$ cat src/rtl/icdir_ctl_pkg.sv
// icdir_ctl_pkg: shared constants, entry layout and state encoding for the I-cache directory controller
package icdir_ctl_pkg;
  localparam int IC_LINES = 128;
  localparam int IC_IDX_W = $clog2(IC_LINES);
  localparam int IC_OFF_W = 6;
  localparam int IC_TAG_W = 32 - IC_IDX_W - IC_OFF_W;
  localparam int IC_DIR_W = 22;
  localparam int IC_DIR_V = 21;
  localparam int IC_TAG_HI = 18;
  localparam logic [IC_IDX_W-1:0] IC_LAST = IC_IDX_W'(IC_LINES - 1);
  typedef enum logic [2:0] {S_INV, S_IDLE, S_REQ, S_WAIT, S_FILL} state_t;
endpackage

$ cat src/rtl/icdir_ctl_if.sv
// icdir_ctl_if: fetch, reload, invalidate and directory-port signals of the I-cache directory controller
interface icdir_ctl_if;
  import icdir_ctl_pkg::*;
  logic f_val;
  logic [31:0] f_adr;
  logic f_rdy;
  logic f_hit;
  logic f_miss;
  logic f_err;
  logic rld_req;
  logic [31:0] rld_adr;
  logic rld_gnt;
  logic rld_done;
  logic rld_err;
  logic inv_req;
  logic inv_busy;
  logic [IC_IDX_W-1:0] dir_rd_adr;
  logic [IC_DIR_W-1:0] dir_rd_dat;
  logic [3:0] dir_wr_en;
  logic [IC_IDX_W-1:0] dir_wr_adr;
  logic [IC_DIR_W-1:0] dir_wr_dat;
  modport slave (
    input f_val, f_adr, rld_gnt, rld_done, rld_err, inv_req, dir_rd_dat,
    output f_rdy, f_hit, f_miss, f_err, rld_req, rld_adr, inv_busy,
    output dir_rd_adr, dir_wr_en, dir_wr_adr, dir_wr_dat
  );
  modport master (
    output f_val, f_adr, rld_gnt, rld_done, rld_err, inv_req, dir_rd_dat,
    input f_rdy, f_hit, f_miss, f_err, rld_req, rld_adr, inv_busy,
    input dir_rd_adr, dir_wr_en, dir_wr_adr, dir_wr_dat
  );
endinterface

$ cat src/rtl/icdir_ctl.sv
// icdir_ctl: I-cache directory lookup, miss reload and invalidate-sweep controller
module icdir_ctl
  import icdir_ctl_pkg::*;
(
  input logic clk,
  input logic rst,
  icdir_ctl_if.slave bus
);
  state_t state;
  logic [IC_IDX_W-1:0] ctr, idx;
  logic [IC_TAG_W-1:0] tag;
  logic hit_q, miss_q, err_q, hit, wr, unused;
  assign hit = bus.dir_rd_dat[IC_DIR_V] && bus.dir_rd_dat[IC_TAG_HI:0] == bus.f_adr[31 -: IC_TAG_W];
  // rst gates the write strobe so the directory sees no writes while reset is held
  assign wr = !rst && (state == S_INV || state == S_FILL);
  assign unused = ^{bus.dir_rd_dat[IC_DIR_V-1:IC_TAG_HI+1], bus.f_adr[IC_OFF_W-1:0]};
  assign bus.f_rdy = state == S_IDLE && !bus.inv_req;
  assign bus.f_hit = hit_q;
  assign bus.f_miss = miss_q;
  assign bus.f_err = err_q;
  assign bus.rld_req = state == S_REQ;
  assign bus.rld_adr = {tag, idx, {IC_OFF_W{1'b0}}};
  assign bus.inv_busy = state == S_INV;
  assign bus.dir_rd_adr = state == S_IDLE ? bus.f_adr[IC_OFF_W +: IC_IDX_W] : idx;
  assign bus.dir_wr_en = {4{wr}};
  assign bus.dir_wr_adr = state == S_INV ? ctr : idx;
  assign bus.dir_wr_dat = state == S_INV ? '0 : {1'b1, 2'b00, tag};
  always_ff @(posedge clk or posedge rst)
    if (rst) begin
      state <= S_INV;
      ctr <= '0;
      idx <= '0;
      tag <= '0;
      hit_q <= 1'b0;
      miss_q <= 1'b0;
      err_q <= 1'b0;
    end else begin
      hit_q <= 1'b0;
      miss_q <= 1'b0;
      err_q <= 1'b0;
      case (state)
        S_INV: begin
          ctr <= ctr + 1'b1;
          state <= ctr == IC_LAST ? S_IDLE : S_INV;
        end
        S_IDLE:
          if (bus.inv_req) begin
            ctr <= '0;
            state <= S_INV;
          end else if (bus.f_val) begin
            hit_q <= hit;
            miss_q <= !hit;
            if (!hit) begin
              idx <= bus.f_adr[IC_OFF_W +: IC_IDX_W];
              tag <= bus.f_adr[31 -: IC_TAG_W];
              state <= S_REQ;
            end
          end
        S_REQ: state <= bus.rld_gnt ? S_WAIT : S_REQ;
        S_WAIT:
          if (bus.rld_done) begin
            err_q <= bus.rld_err;
            state <= bus.rld_err ? S_IDLE : S_FILL;
          end
        default: state <= S_IDLE;
      endcase
    end
endmodule

$ cat src/flat_wrapper.sv
// flat-port wrapper written by rule: the top's interface ports become plain ports
module icdir_ctl_flat import icdir_ctl_pkg::*;
  (clk, rst, bus_f_val, bus_f_adr, bus_rld_gnt, bus_rld_done, bus_rld_err, bus_inv_req, bus_dir_rd_dat, bus_f_rdy, bus_f_hit, bus_f_miss, bus_f_err, bus_rld_req, bus_rld_adr, bus_inv_busy, bus_dir_rd_adr, bus_dir_wr_en, bus_dir_wr_adr, bus_dir_wr_dat);
  icdir_ctl_if bus_i ();
  input logic clk;
  input logic rst;
  input wire logic [$bits(bus_i.f_val)-1:0] bus_f_val;
  input wire logic [$bits(bus_i.f_adr)-1:0] bus_f_adr;
  input wire logic [$bits(bus_i.rld_gnt)-1:0] bus_rld_gnt;
  input wire logic [$bits(bus_i.rld_done)-1:0] bus_rld_done;
  input wire logic [$bits(bus_i.rld_err)-1:0] bus_rld_err;
  input wire logic [$bits(bus_i.inv_req)-1:0] bus_inv_req;
  input wire logic [$bits(bus_i.dir_rd_dat)-1:0] bus_dir_rd_dat;
  output wire logic [$bits(bus_i.f_rdy)-1:0] bus_f_rdy;
  output wire logic [$bits(bus_i.f_hit)-1:0] bus_f_hit;
  output wire logic [$bits(bus_i.f_miss)-1:0] bus_f_miss;
  output wire logic [$bits(bus_i.f_err)-1:0] bus_f_err;
  output wire logic [$bits(bus_i.rld_req)-1:0] bus_rld_req;
  output wire logic [$bits(bus_i.rld_adr)-1:0] bus_rld_adr;
  output wire logic [$bits(bus_i.inv_busy)-1:0] bus_inv_busy;
  output wire logic [$bits(bus_i.dir_rd_adr)-1:0] bus_dir_rd_adr;
  output wire logic [$bits(bus_i.dir_wr_en)-1:0] bus_dir_wr_en;
  output wire logic [$bits(bus_i.dir_wr_adr)-1:0] bus_dir_wr_adr;
  output wire logic [$bits(bus_i.dir_wr_dat)-1:0] bus_dir_wr_dat;
  assign bus_i.f_val = bus_f_val;
  assign bus_i.f_adr = bus_f_adr;
  assign bus_i.rld_gnt = bus_rld_gnt;
  assign bus_i.rld_done = bus_rld_done;
  assign bus_i.rld_err = bus_rld_err;
  assign bus_i.inv_req = bus_inv_req;
  assign bus_i.dir_rd_dat = bus_dir_rd_dat;
  assign bus_f_rdy = bus_i.f_rdy;
  assign bus_f_hit = bus_i.f_hit;
  assign bus_f_miss = bus_i.f_miss;
  assign bus_f_err = bus_i.f_err;
  assign bus_rld_req = bus_i.rld_req;
  assign bus_rld_adr = bus_i.rld_adr;
  assign bus_inv_busy = bus_i.inv_busy;
  assign bus_dir_rd_adr = bus_i.dir_rd_adr;
  assign bus_dir_wr_en = bus_i.dir_wr_en;
  assign bus_dir_wr_adr = bus_i.dir_wr_adr;
  assign bus_dir_wr_dat = bus_i.dir_wr_dat;
  icdir_ctl u_core (.clk(clk), .rst(rst), .bus(bus_i));
endmodule
$ cat config.mk
export PLATFORM = asap7
export DESIGN_NAME = icdir_ctl_flat
export DESIGN_NICKNAME = d
export VERILOG_FILES = /design/src/rtl/icdir_ctl_pkg.sv /design/src/rtl/icdir_ctl_if.sv /design/src/rtl/icdir_ctl.sv /design/src/flat_wrapper.sv
export SDC_FILE = /design/constraint.sdc
export NUM_CORES = 1
export LEC_CHECK = 0
export BUFFER_PORTS_ARGS = -buffer_cell BUFx2_ASAP7_75t_R
export CORE_MARGIN = 1
export CORE_UTILIZATION = 40
export CORNER = TC
export DETAILED_ROUTE_END_ITERATION = 8
export GPL_ROUTABILITY_DRIVEN = 0
export GPL_TIMING_DRIVEN = 0
export PLACE_DENSITY = 0.73
export SKIP_LAST_GASP = 1
export SLEW_MARGIN = 20
export SYNTH_ARGS = -nofsm -noshare
export SYNTH_HDL_FRONTEND = slang
export SYNTH_SLANG_ARGS = --single-unit
export TNS_END_PERCENT = 10
$ cat constraint.sdc
# times in ps, capacitances in fF
create_clock -name clk -period 880 [get_ports clk]
set_input_delay 0 -clock clk [delete_from_list [all_inputs] [get_ports clk]]
set_output_delay 0 -clock clk [all_outputs]
set_load 2 [all_outputs]
==> metrics.yaml, run 1 <==
run_status:
  status: "finished clean"
critical_path:
  cp.depth: 7
  reg2reg_depth: 7
  crit_path_start: "u_core.state[2]"
  crit_top_cell: "BUFx2"
  cp_slowest_cell: "DFFASRHQNx1"
  rrSetupSlack_ps: 559
  crit_buf_inv: 3
  cp.arrival_ps: 361
  cpPeakStageDelay_ps: 78
  crit_chain: "NAND2x1 > OR4x1 > BUFx2 > BUFx2 > BUFx3 > AOI22x1 > OA211x2"
  start_kind: "flip-flop"
  crit_family: "buffers and inverters"
  path_class: "reg2reg"
  endpoint: "u_core.tag[18]"
  required_ps: 919
  end_kind: "flip-flop"
  r2r-start: "u_core.state[2]"
  crit_fanout: 10
  rr_endpoint: "u_core.tag[18]"
clock_tree:
  path_clk_slew_ps: 24
  cts_resized: 0
  cts_max_path_buffers: 2
  cts.root.buffer_cell: "BUFx4"
  h-tree-depth: 2
  cts_tree: "done"
  cts_made_buffers: 5
  worstSkewPairLatency_ps: 56
  clock-sinks: 39
place:
  dp_hpwl_mm: 1.01
  post-place-ws_ps: 562
  place_area_um2: 61.1
  portBuffers: 122
  placed_cells: 631
finish:
  layout-drive-gt1-share_pct: 53.9
  num-fill-cells: 643
  design_area_um2: 64.7
  most-common-layout-cells: "191 x BUFx2, 44 x INVx1, 39 x DFFASRHQNx1, 39 x TIEHIx1, 32 x OR4x1"
  syn_to_final_growth_pct: 35.7
  multi_input_area_um2: 27.2
  layout_commonest_cell: "BUFx2"
  n_antenna_cell: 0
  seq_area_um2: 14.8
  nNetsFinal: 655
  finalNonFillerCells: 675
logic_synthesis:
  ys_top_cells_by_area: "DFFASRHQNx1 31%, AOI22x1 8.6%, OA211x2 6.9%, OR4x1 6.9%, NOR2x1 5.1%"
  synth_cell_type_count: 31
  syn_inst: 383
  synth_comb_area_leader: "simple AND/OR/NAND/NOR gates"
  yosysTopAreaCell: "DFFASRHQNx1"
  synthXorXnorAreaFrac_pct: 5.39
  yosys.area.top_type_share_pct: 31.0
  yosys.area_share.adder_pct: 0
  ys_seq_area_share_pct: 31.0
  avgSynthCellArea_um2: 0.124
  synth-seq-cells: 39
  synth_compound_area_share_pct: 21.6
  syn_area_um2: 47.6
  yosys_warnings: 1
  synth_simple_gate_area_share_pct: 30.0
grt:
  grt_first_pass_wirelength_mm: 2.02
  top_usage_layer: "M2"
  grt_pass1_vias: 4188
  m2_usage_pct: 20.8
  grt-ovfl-total: 0
  grt_util_m4_pct: 3.25
  grt_max_degree: 22
  m3_usage_pct: 18.9
  grt_usage_pct: 9.31
route:
  antenna_left: 0
  vias_per_cell: 6.61
  drt_iter0_drc: 78
  drt_wl_total_mm: 1.28
  vias: 4464
  routedWlPerCell_um: 1.90
  drcViolationCount: 0
  first_pass_iters: 4
sta:
  rsz0062_at_grt: "false"
  fin_crit_ps: 321
  clock.fmax_mhz: 3110
  post-route-period-util_pct: 36.5
  setup_ws_ps: 559
  holdWs_ps: 1.51
  tightest_slew_ps: 87.8
  hold_violations: 0
  slew_viol_final: 0
  setup_viol: 0
  max_slew_margin_pct: 72.6
  setup-tns-final_ps: 0
  clock_skew_ps: 3.84
floorplanning:
  die_w_um: 12.9
  die_h_um: 12.9
  start_util_pct: 40.6
  row_count: 40
  core_um2: 117
  pin_count: 139
  dieArea_um2: 167
power_and_ir_drop:
  p_leak_nw: 51.1
  powerDensity_mw_per_mm2: 6500
  ir_drop_uv: 3490
job:
  max_cap_viol_count: 0
worst_hold_path:
  hold_path.startpoint: "bus_f_adr[16]"
  holdCritPathClass: "in2reg"
==> what timing repair did <==
| item | in CTS | in global routing |
|---|---|---|
| endpoints found under the hold margin | 40 | 3 |
| hold buffers | 33 | 3 |
| setup endpoints to repair | 0 | 0 |
| setup buffers | 0 | 0 |
==> worst register-to-register path: stages (launching register included) <==
cell and delay [ps]:
DFFASRHQNx1 78, NAND2x1 23, OR4x1 42, BUFx2 26
BUFx2 40, BUFx3 45, AOI22x1 23, OA211x2 29
==> routing by layer <==
| metal | vias up | wire length (µm) |
|---|---|---|
| M5 | 0 | 58 |
| M3 | 355 | 616 |
| M1 | 1675 | - |
| M6 | 0 | 0 |
| M7 | - | 0 |
| M2 | 2356 | 455 |
| M4 | 78 | 154 |
==> synth_stat cells, drive strengths merged <==
library cell / count
AO32: 1
AND4: 6
NAND2: 21
OA21: 14
TIELO: 1
OAI21: 3
OR4: 32
AOI22: 28
OR5: 1
AO21: 4
OR3: 6
AO22: 2
XOR2: 8
NAND3: 1
AND3: 9
BUF: 41
OR2: 27
NOR2: 28
INV: 46
DFFASRHQN: 39
AND2: 25
XNOR2: 8
TIEHI: 1
OAI22: 3
OA211: 28
==> area by class of cell <==
class                      count  area share, %
timing repair buffer         159           18.2
buffer                        41           5.50
clock buffer                   8           1.44
multi-input combinational    255           42.0
tap                           80           3.61
inverter                      46           3.18
sequential                    39           22.9
tie                           47           3.18
==> per-stage QoR <==
stage                     total power, mW  util (%)
after global routing                0.439      55.2
final                               0.420      55.2
after floorplan                     0.299         -
after global placement              0.381      51.9
after detailed placement            0.385      52.1
after CTS                           0.423      55.0
==> flip-flops by register name, indices dropped and copies added (netlist names) <==
signal / flops
u_core.state: 3
u_core.ctr: 7
u_core.tag: 19
u_core.idx: 7
u_core.bus.f_miss: 1
u_core.bus.f_err: 1
u_core.bus.f_hit: 1
==> kinds of logic after synthesis <==
family | count (synthesis)
AND/OR/NAND/NOR | 156
buffers and inverters | 87
AO/OA/AOI/OAI | 83
flip-flops | 39
XOR/XNOR | 16
other | 2
==> worst min path at each step <==
stage	end	cells after the start
2_1_floorplan	u_core.bus.f_err	1
3_3_place_gp	u_core.bus.f_err	2
3_5_place_dp	u_core.bus.f_err	2
4_1_cts	u_core.tag[2]	3
5_1_grt	u_core.idx[6]	3
6_report	u_core.tag[3]	3
==> power by group <==
part | total (mW) | internal (mW) | switching [mW]
registers | 0.109 | 0.0854 | 0.0238
clock network | 0.0360 | 0.0190 | 0.0170
logic | 0.275 | 0.144 | 0.131
total | 0.420 | 0.248 | 0.172
Power figures use the tool's default switching activity.
==> run 2, diff against run 1 <==
--- a/config.mk
+++ b/config.mk
@@ -12,7 +12,7 @@
 export DETAILED_ROUTE_END_ITERATION = 8
 export GPL_ROUTABILITY_DRIVEN = 0
 export GPL_TIMING_DRIVEN = 0
-export PLACE_DENSITY = 0.73
+export PLACE_DENSITY = 0.76
 export SKIP_LAST_GASP = 1
 export SLEW_MARGIN = 20
 export SYNTH_ARGS = -nofsm -noshare
==> constraint.sdc (replaced) <==
# times in ps, capacitances in fF
create_clock -name clk -period 270 [get_ports clk]
set_input_delay 0 -clock clk [delete_from_list [all_inputs] [get_ports clk]]
set_output_delay 0 -clock clk [all_outputs]
set_load 2 [all_outputs]
==> run 2 against run 1 <==
The flow now finishes with violations (setup timing). Clock power grew to 2.5 times the previous value. Total power grew to 3.3 times the previous value. Sequential power grew to 3.3 times the previous value. Count of clock-buffer cells in the layout shrank 2.
==> metrics.yaml, run 2 (synthesis gave the netlist of run 1 again) <==
floorplanning:
  start_util_pct: 40.6  # unchanged
  core_um2: 117  # unchanged
  die_h_um: 12.9  # unchanged
  die_w_um: 12.9  # unchanged
  dieArea_um2: 167  # unchanged
  pin_count: 139  # unchanged
  row_count: 40  # unchanged
clock_tree:
  cts_max_path_buffers: 2  # unchanged
  cts.root.buffer_cell: "BUFx4"
  clock-sinks: 39  # unchanged
  cts_tree: "done"
  cts_made_buffers: 5  # unchanged
  path_clk_slew_ps: 23  # about the same
  worstSkewPairLatency_ps: 56  # about the same
  h-tree-depth: 2  # unchanged
critical_path:
  start_kind: "flip-flop"
  crit_fanout: 10  # unchanged
  crit_top_cell: "BUFx6f"
  cp.arrival_ps: 323  # -38 ps
  crit_chain: "BUFx6f > BUFx3 > OR4x2 > BUFx6f > BUFx6f > AOI22x1 > OA211x2"
  rrSetupSlack_ps: -13  # -571 ps
  path_class: "reg2reg"
  required_ps: 310  # -609 ps
  end_kind: "flip-flop"
  cpPeakStageDelay_ps: 62  # -16 ps
  cp_slowest_cell: "DFFASRHQNx1"
route:
  first_pass_iters: 6  # +2
  vias: 4502  # +0.85%
  drcViolationCount: 0  # unchanged
  vias_per_cell: 6.57  # -0.62%
  drt_iter0_drc: 95  # +22%
  routedWlPerCell_um: 1.98  # +4.1%
  drt_wl_total_mm: 1.36  # +5.7%
  antenna_left: 0  # unchanged
sta:
  max_slew_margin_pct: 73.5  # +0.90 points
  rsz0062_at_grt: "true"
  slew_viol_final: 0  # unchanged
  setup_viol: 50  # +50
  fin_crit_ps: 283  # -38.8 ps
  tightest_slew_ps: 84.9  # -2.88 ps
  clock.fmax_mhz: 3540  # +14%
  setup_ws_ps: -12.5  # -571 ps
  clock_skew_ps: 3.43  # -0.410 ps
  hold_violations: 0  # unchanged
  post-route-period-util_pct: 105  # +68 points
run_status:
  status: "complete, but fails checks"
  violations: "setup timing"
power_and_ir_drop:
  p_leak_nw: 54.2  # +5.9%
  ir_drop_uv: 12800  # +270%
  powerDensity_mw_per_mm2: 21200  # +230%
finish:
  layout_commonest_cell: "BUFx2"
  num-fill-cells: 642  # -0.16%
  n_antenna_cell: 0  # unchanged
  most-common-layout-cells: "187 x BUFx2, 44 x INVx1, 39 x DFFASRHQNx1, 39 x TIEHIx1, 31 x OR4x1"
  layout-drive-gt1-share_pct: 55.0  # +1.1 points
  regMostFlops: "u_core.tag"
  syn_to_final_growth_pct: 38.5
  finalNonFillerCells: 685  # +1.5%
  final_core_util_pct: 56.3  # +1.1 points
  reg.largest.list: "u_core.tag x19, u_core.ctr x7, u_core.idx x7"
  largest_reg_flops: 19  # unchanged
  nNetsFinal: 667  # +1.8%
worst_hold_path:
  holdCritPathClass: "in2reg"
grt:
  top_usage_layer: "M2"
  grt-ovfl-total: 0  # unchanged
  grt_pass1_vias: 4303  # +2.7%
  m3_usage_pct: 20.5  # +1.7 points
  m2_usage_pct: 20.9  # +0.062 points
  grt_usage_pct: 9.70  # +0.40 points
  grt_max_degree: 24  # +9.1%
  grt_util_m4_pct: 3.10  # -0.14 points
  grt_first_pass_wirelength_mm: 2.08  # +2.7%
job:
  max_cap_viol_count: 0  # unchanged
place:
  portBuffers: 122  # unchanged
  dp_hpwl_mm: 1.03  # +2.2%
  placed_cells: 631  # unchanged
-- run 2: cell count changes in the layout (fill, tap and decap cells not counted), sizes merged --
cell  before  now
BUF      208  218
-- run 2: power by group --
part           internal, mW  leakage (nW)  switching [mW]
clock                0.0374         0.665          0.0539
combinational         0.507          46.6           0.447
sequential            0.278          6.85          0.0776
total                 0.823          54.2           0.578
-- run 2: area by class of cell --
cell class	count	area [µm²]	area share (%)
tie cells	47	2.06	3.12
clock buffers	6	0.583	0.884
well taps	80	2.33	3.54
flip-flops and latches	39	14.8	22.4
multi-input cells	255	27.2	41.2
plain buffers	38	3.81	5.77
inverters	46	2.08	3.16
repair buffers	174	13.1	19.9
-- run 2: worst paths after layout --
check | end | depth (start not counted) | startpoint
worst min register to register | u_core.ctr[6] | 2 | u_core.ctr[6]
max in group asynchronous | u_core.tag[6] | 6 | rst
worst max-delay path | u_core.idx[4] | 7 | u_core.state[0]
worst min-delay path | u_core.tag[10] | 3 | bus_f_adr[23]
worst max register to register | u_core.idx[4] | 7 | u_core.state[0]
min in group asynchronous | u_core.idx[3] | 6 | rst
-- run 2: worst max-delay path: cells and delay by family (launching register included) --
kind,cells,cell delay (ps)
compound gates,2,46
simple gates,1,58
flops,1,62
buf+inv,4,95
-- run 2: layer usage --
metal / wire length, µm / up-vias
M3: 691 / 349
M5: 57 / 0
M1: - / 1697
M2: 448 / 2377
M6: 0 / 0
M7: 0 / -
M4: 159 / 79
-- run 2: repair_timing --
action / in CTS / in global routing
hold buffers: 33 / 5
setup endpoints to repair: 65 / 62
pin swaps: 5 / 4
setup buffers: 8 / 2
cloned: 1 / 2
gates resized for setup: 15 / 8
hold endpoints to repair: 38 / 5
-- run 2: per-stage QoR --
step                      TNS, ps  worst slack, ps  total power, mW  hold WS [ps]  cell area, µm²
after CTS                    -397            -22.2             1.39       0.00511            65.3
after floorplan              -528            -29.2            0.976          2.53            49.7
final                        -255            -12.5             1.40          3.62            66.0
after global placement      -1055            -44.4             1.24          21.6            60.9
after global routing         -667            -17.3             1.46          1.68            66.0
after detailed placement    -1111            -47.0             1.26          21.8            61.2
==> run 3, diff against run 2 <==
--- a/config.mk
+++ b/config.mk
@@ -13,6 +13,7 @@
 export GPL_ROUTABILITY_DRIVEN = 0
 export GPL_TIMING_DRIVEN = 0
 export PLACE_DENSITY = 0.76
+export SETUP_SLACK_MARGIN = 30.0
 export SKIP_LAST_GASP = 1
 export SLEW_MARGIN = 20
 export SYNTH_ARGS = -nofsm -noshare
==> run 3 against run 2 <==
Global-route usage barely moved. The run still ends with setup timing unresolved. Die area unchanged. Utilization grew 1.9 points. Combinational power grew 4.4%. Via count down 0.40%. Flip-flop and latch count is the same. Critical path depth grew 1. Final cell count rose by 1.5%.
==> metrics.yaml, run 3 (synthesis gave the netlist of run 1 again) <==
run_status:
  status: "complete, but fails checks"
  violations: "setup timing"
floorplanning:
  pin_count: 139  # unchanged
  die_h_um: 12.9  # unchanged
  start_util_pct: 40.6  # unchanged
  row_count: 40  # unchanged
  dieArea_um2: 167  # unchanged
  core_um2: 117  # unchanged
  die_w_um: 12.9  # unchanged
clock_tree:
  worstSkewPairLatency_ps: 55  # about the same
  h-tree-depth: 2  # unchanged
  clock-sinks: 39  # unchanged
  cts.root.buffer_cell: "BUFx4"
  cts_made_buffers: 5  # unchanged
  path_clk_slew_ps: 22  # about the same
  cts_max_path_buffers: 2  # unchanged
  cts_tree: "done"
worst_hold_path:
  holdCritPathClass: "in2reg"
critical_path:
  crit_top_cell: "BUFx6f"
  end_kind: "flip-flop"
  crit_fanout: 6  # -4
  cp_slowest_cell: "DFFASRHQNx1"
  path_class: "reg2reg"
  cp.arrival_ps: 337  # +14 ps
  required_ps: 310  # about the same
  crit_chain: "BUFx6f > AND3x1 > BUFx6f > INVx5 > OR4x1 > OR3x1 > XOR2x2 > AND2x2"
  cpPeakStageDelay_ps: 60  # -2 ps
  start_kind: "flip-flop"
power_and_ir_drop:
  p_leak_nw: 60.0  # +11%
  ir_drop_uv: 12500  # -2.7%
  powerDensity_mw_per_mm2: 21200  # -0.38%
  total_power_mw: 1.44  # +3.0%
grt:
  grt_usage_pct: 9.74  # +0.037 points
  grt_first_pass_wirelength_mm: 2.08  # +0.14%
  grt_pass1_vias: 4296  # -0.16%
  grt-ovfl-total: 0  # unchanged
  grt_max_degree: 24  # unchanged
route:
  drcViolationCount: 0  # unchanged
  vias_per_cell: 6.45  # -1.8%
  first_pass_iters: 3  # -3
  vias: 4484  # -0.40%
  routedWlPerCell_um: 1.92  # -3.0%
  drt_wl_total_mm: 1.34  # -1.6%
  drt_iter0_drc: 85  # -11%
  antenna_left: 0  # unchanged
finish:
  final_core_util_pct: 58.2  # +1.9 points
  layout-drive-gt1-share_pct: 56.1  # +1.1 points
  reg.largest.list: "u_core.tag x19, u_core.ctr x7, u_core.idx x7"
  syn_to_final_growth_pct: 43.2
  largest_reg_flops: 19  # unchanged
  nNetsFinal: 677  # +1.5%
  layout_commonest_cell: "BUFx2"
  n_antenna_cell: 0  # unchanged
  regMostFlops: "u_core.tag"
  most-common-layout-cells: "180 x BUFx2, 44 x INVx1, 39 x DFFASRHQNx1, 39 x TIEHIx1, 32 x OR4x1"
sta:
  setup_ws_ps: -27.4  # -14.8 ps
  tightest_slew_ps: 83.9  # -0.998 ps
  setup_viol: 54  # +8.0%
  rsz0062_at_grt: "true"
  setup-tns-final_ps: -602  # -347 ps
  hold_violations: 0  # unchanged
  fin_crit_ps: 297  # +14.8 ps
  max_slew_margin_pct: 73.8  # +0.31 points
  slew_viol_final: 0  # unchanged
  post-route-period-util_pct: 110  # +5.5 points
  clock.fmax_mhz: 3360  # -5.0%
  clock_skew_ps: 2.35  # -1.08 ps
place:
  dp_hpwl_mm: 1.00  # -2.7%
  portBuffers: 122  # unchanged
job:
  max_cap_viol_count: 0  # unchanged
-- run 3: final timing paths --
check                                 from  depth (start not counted)  slack, ps             end
setup / recovery           u_core.state[0]                          8        -27   u_core.ctr[5]
hold / removal               bus_f_adr[28]                          3          1  u_core.tag[15]
setup reg to reg           u_core.state[0]                          8        -27   u_core.ctr[5]
hold reg to reg              u_core.ctr[6]                          2         77   u_core.ctr[6]
max in group asynchronous              rst                          6        211   u_core.tag[9]
min in group asynchronous              rst                          6         16   u_core.ctr[6]
-- run 3: layout make-up --
cell class | instances | area, µm²
Sequential cell | 39 | 14.8
Tie cell | 47 | 2.06
Tap cell | 80 | 2.33
Clock buffer | 6 | 0.583
Buffer | 41 | 4.51
Multi-Input combinational cell | 255 | 27.4
Fill cell | 600 | 49.0
Inverter | 46 | 2.08
Timing Repair Buffer | 181 | 14.5
-- run 3: what timing repair did --
item                                    CTS  global route
hold buffers                             32             3
resized for setup                        29            14
endpoints found under the setup margin   68            69
pin swaps                                 7             4
cloned                                    3             1
endpoints found under the hold margin    37             3
setup buffers                            14             5
-- run 3: layer usage --
metal | global-route usage [%] | vias up | wire length (µm)
M1 | - | 1717 | -
M2 | 20.7 | 2373 | 451
M3 | 20.9 | 319 | 680
M4 | 3.22 | 75 | 149
M5 | 2.46 | 0 | 53
M6 | 0 | 0 | 0
M7 | 0 | - | 0
-- run 3: through the flow --
step | hold slack [ps] | instance area [µm²] | instances | worst slack [ps]
after global placement | 21.6 | 60.9 | 630 | -44.9
after CTS | 0.0298 | 67.1 | 686 | -26.1
after global routing | 0.0699 | 68.2 | 695 | -33.2
after floorplan | 2.53 | 49.7 | 428 | -29.2
after detailed placement | 22.1 | 61.2 | 631 | -49.3
final | 1.46 | 68.2 | 695 | -27.4
-- run 3: worst max-delay path, delay by kind of cell, from the launching register on --
kind                      cells  cell delay, ps
buffers and inverters         3              47
xor gates and xnor gates      1              35
and+or+nand+nor               4             137
DFF                           1              60
-- run 3: report_power, final --
| group | total [mW] | internal, mW | switching (mW) | leakage [nW] |
|---|---|---|---|---|
| Clock | 0.0906 | 0.0374 | 0.0532 | 0.665 |
| Combinational | 0.996 | 0.544 | 0.451 | 52.5 |
| Sequential | 0.358 | 0.278 | 0.0790 | 6.85 |
| Total | 1.44 | 0.860 | 0.583 | 60.0 |
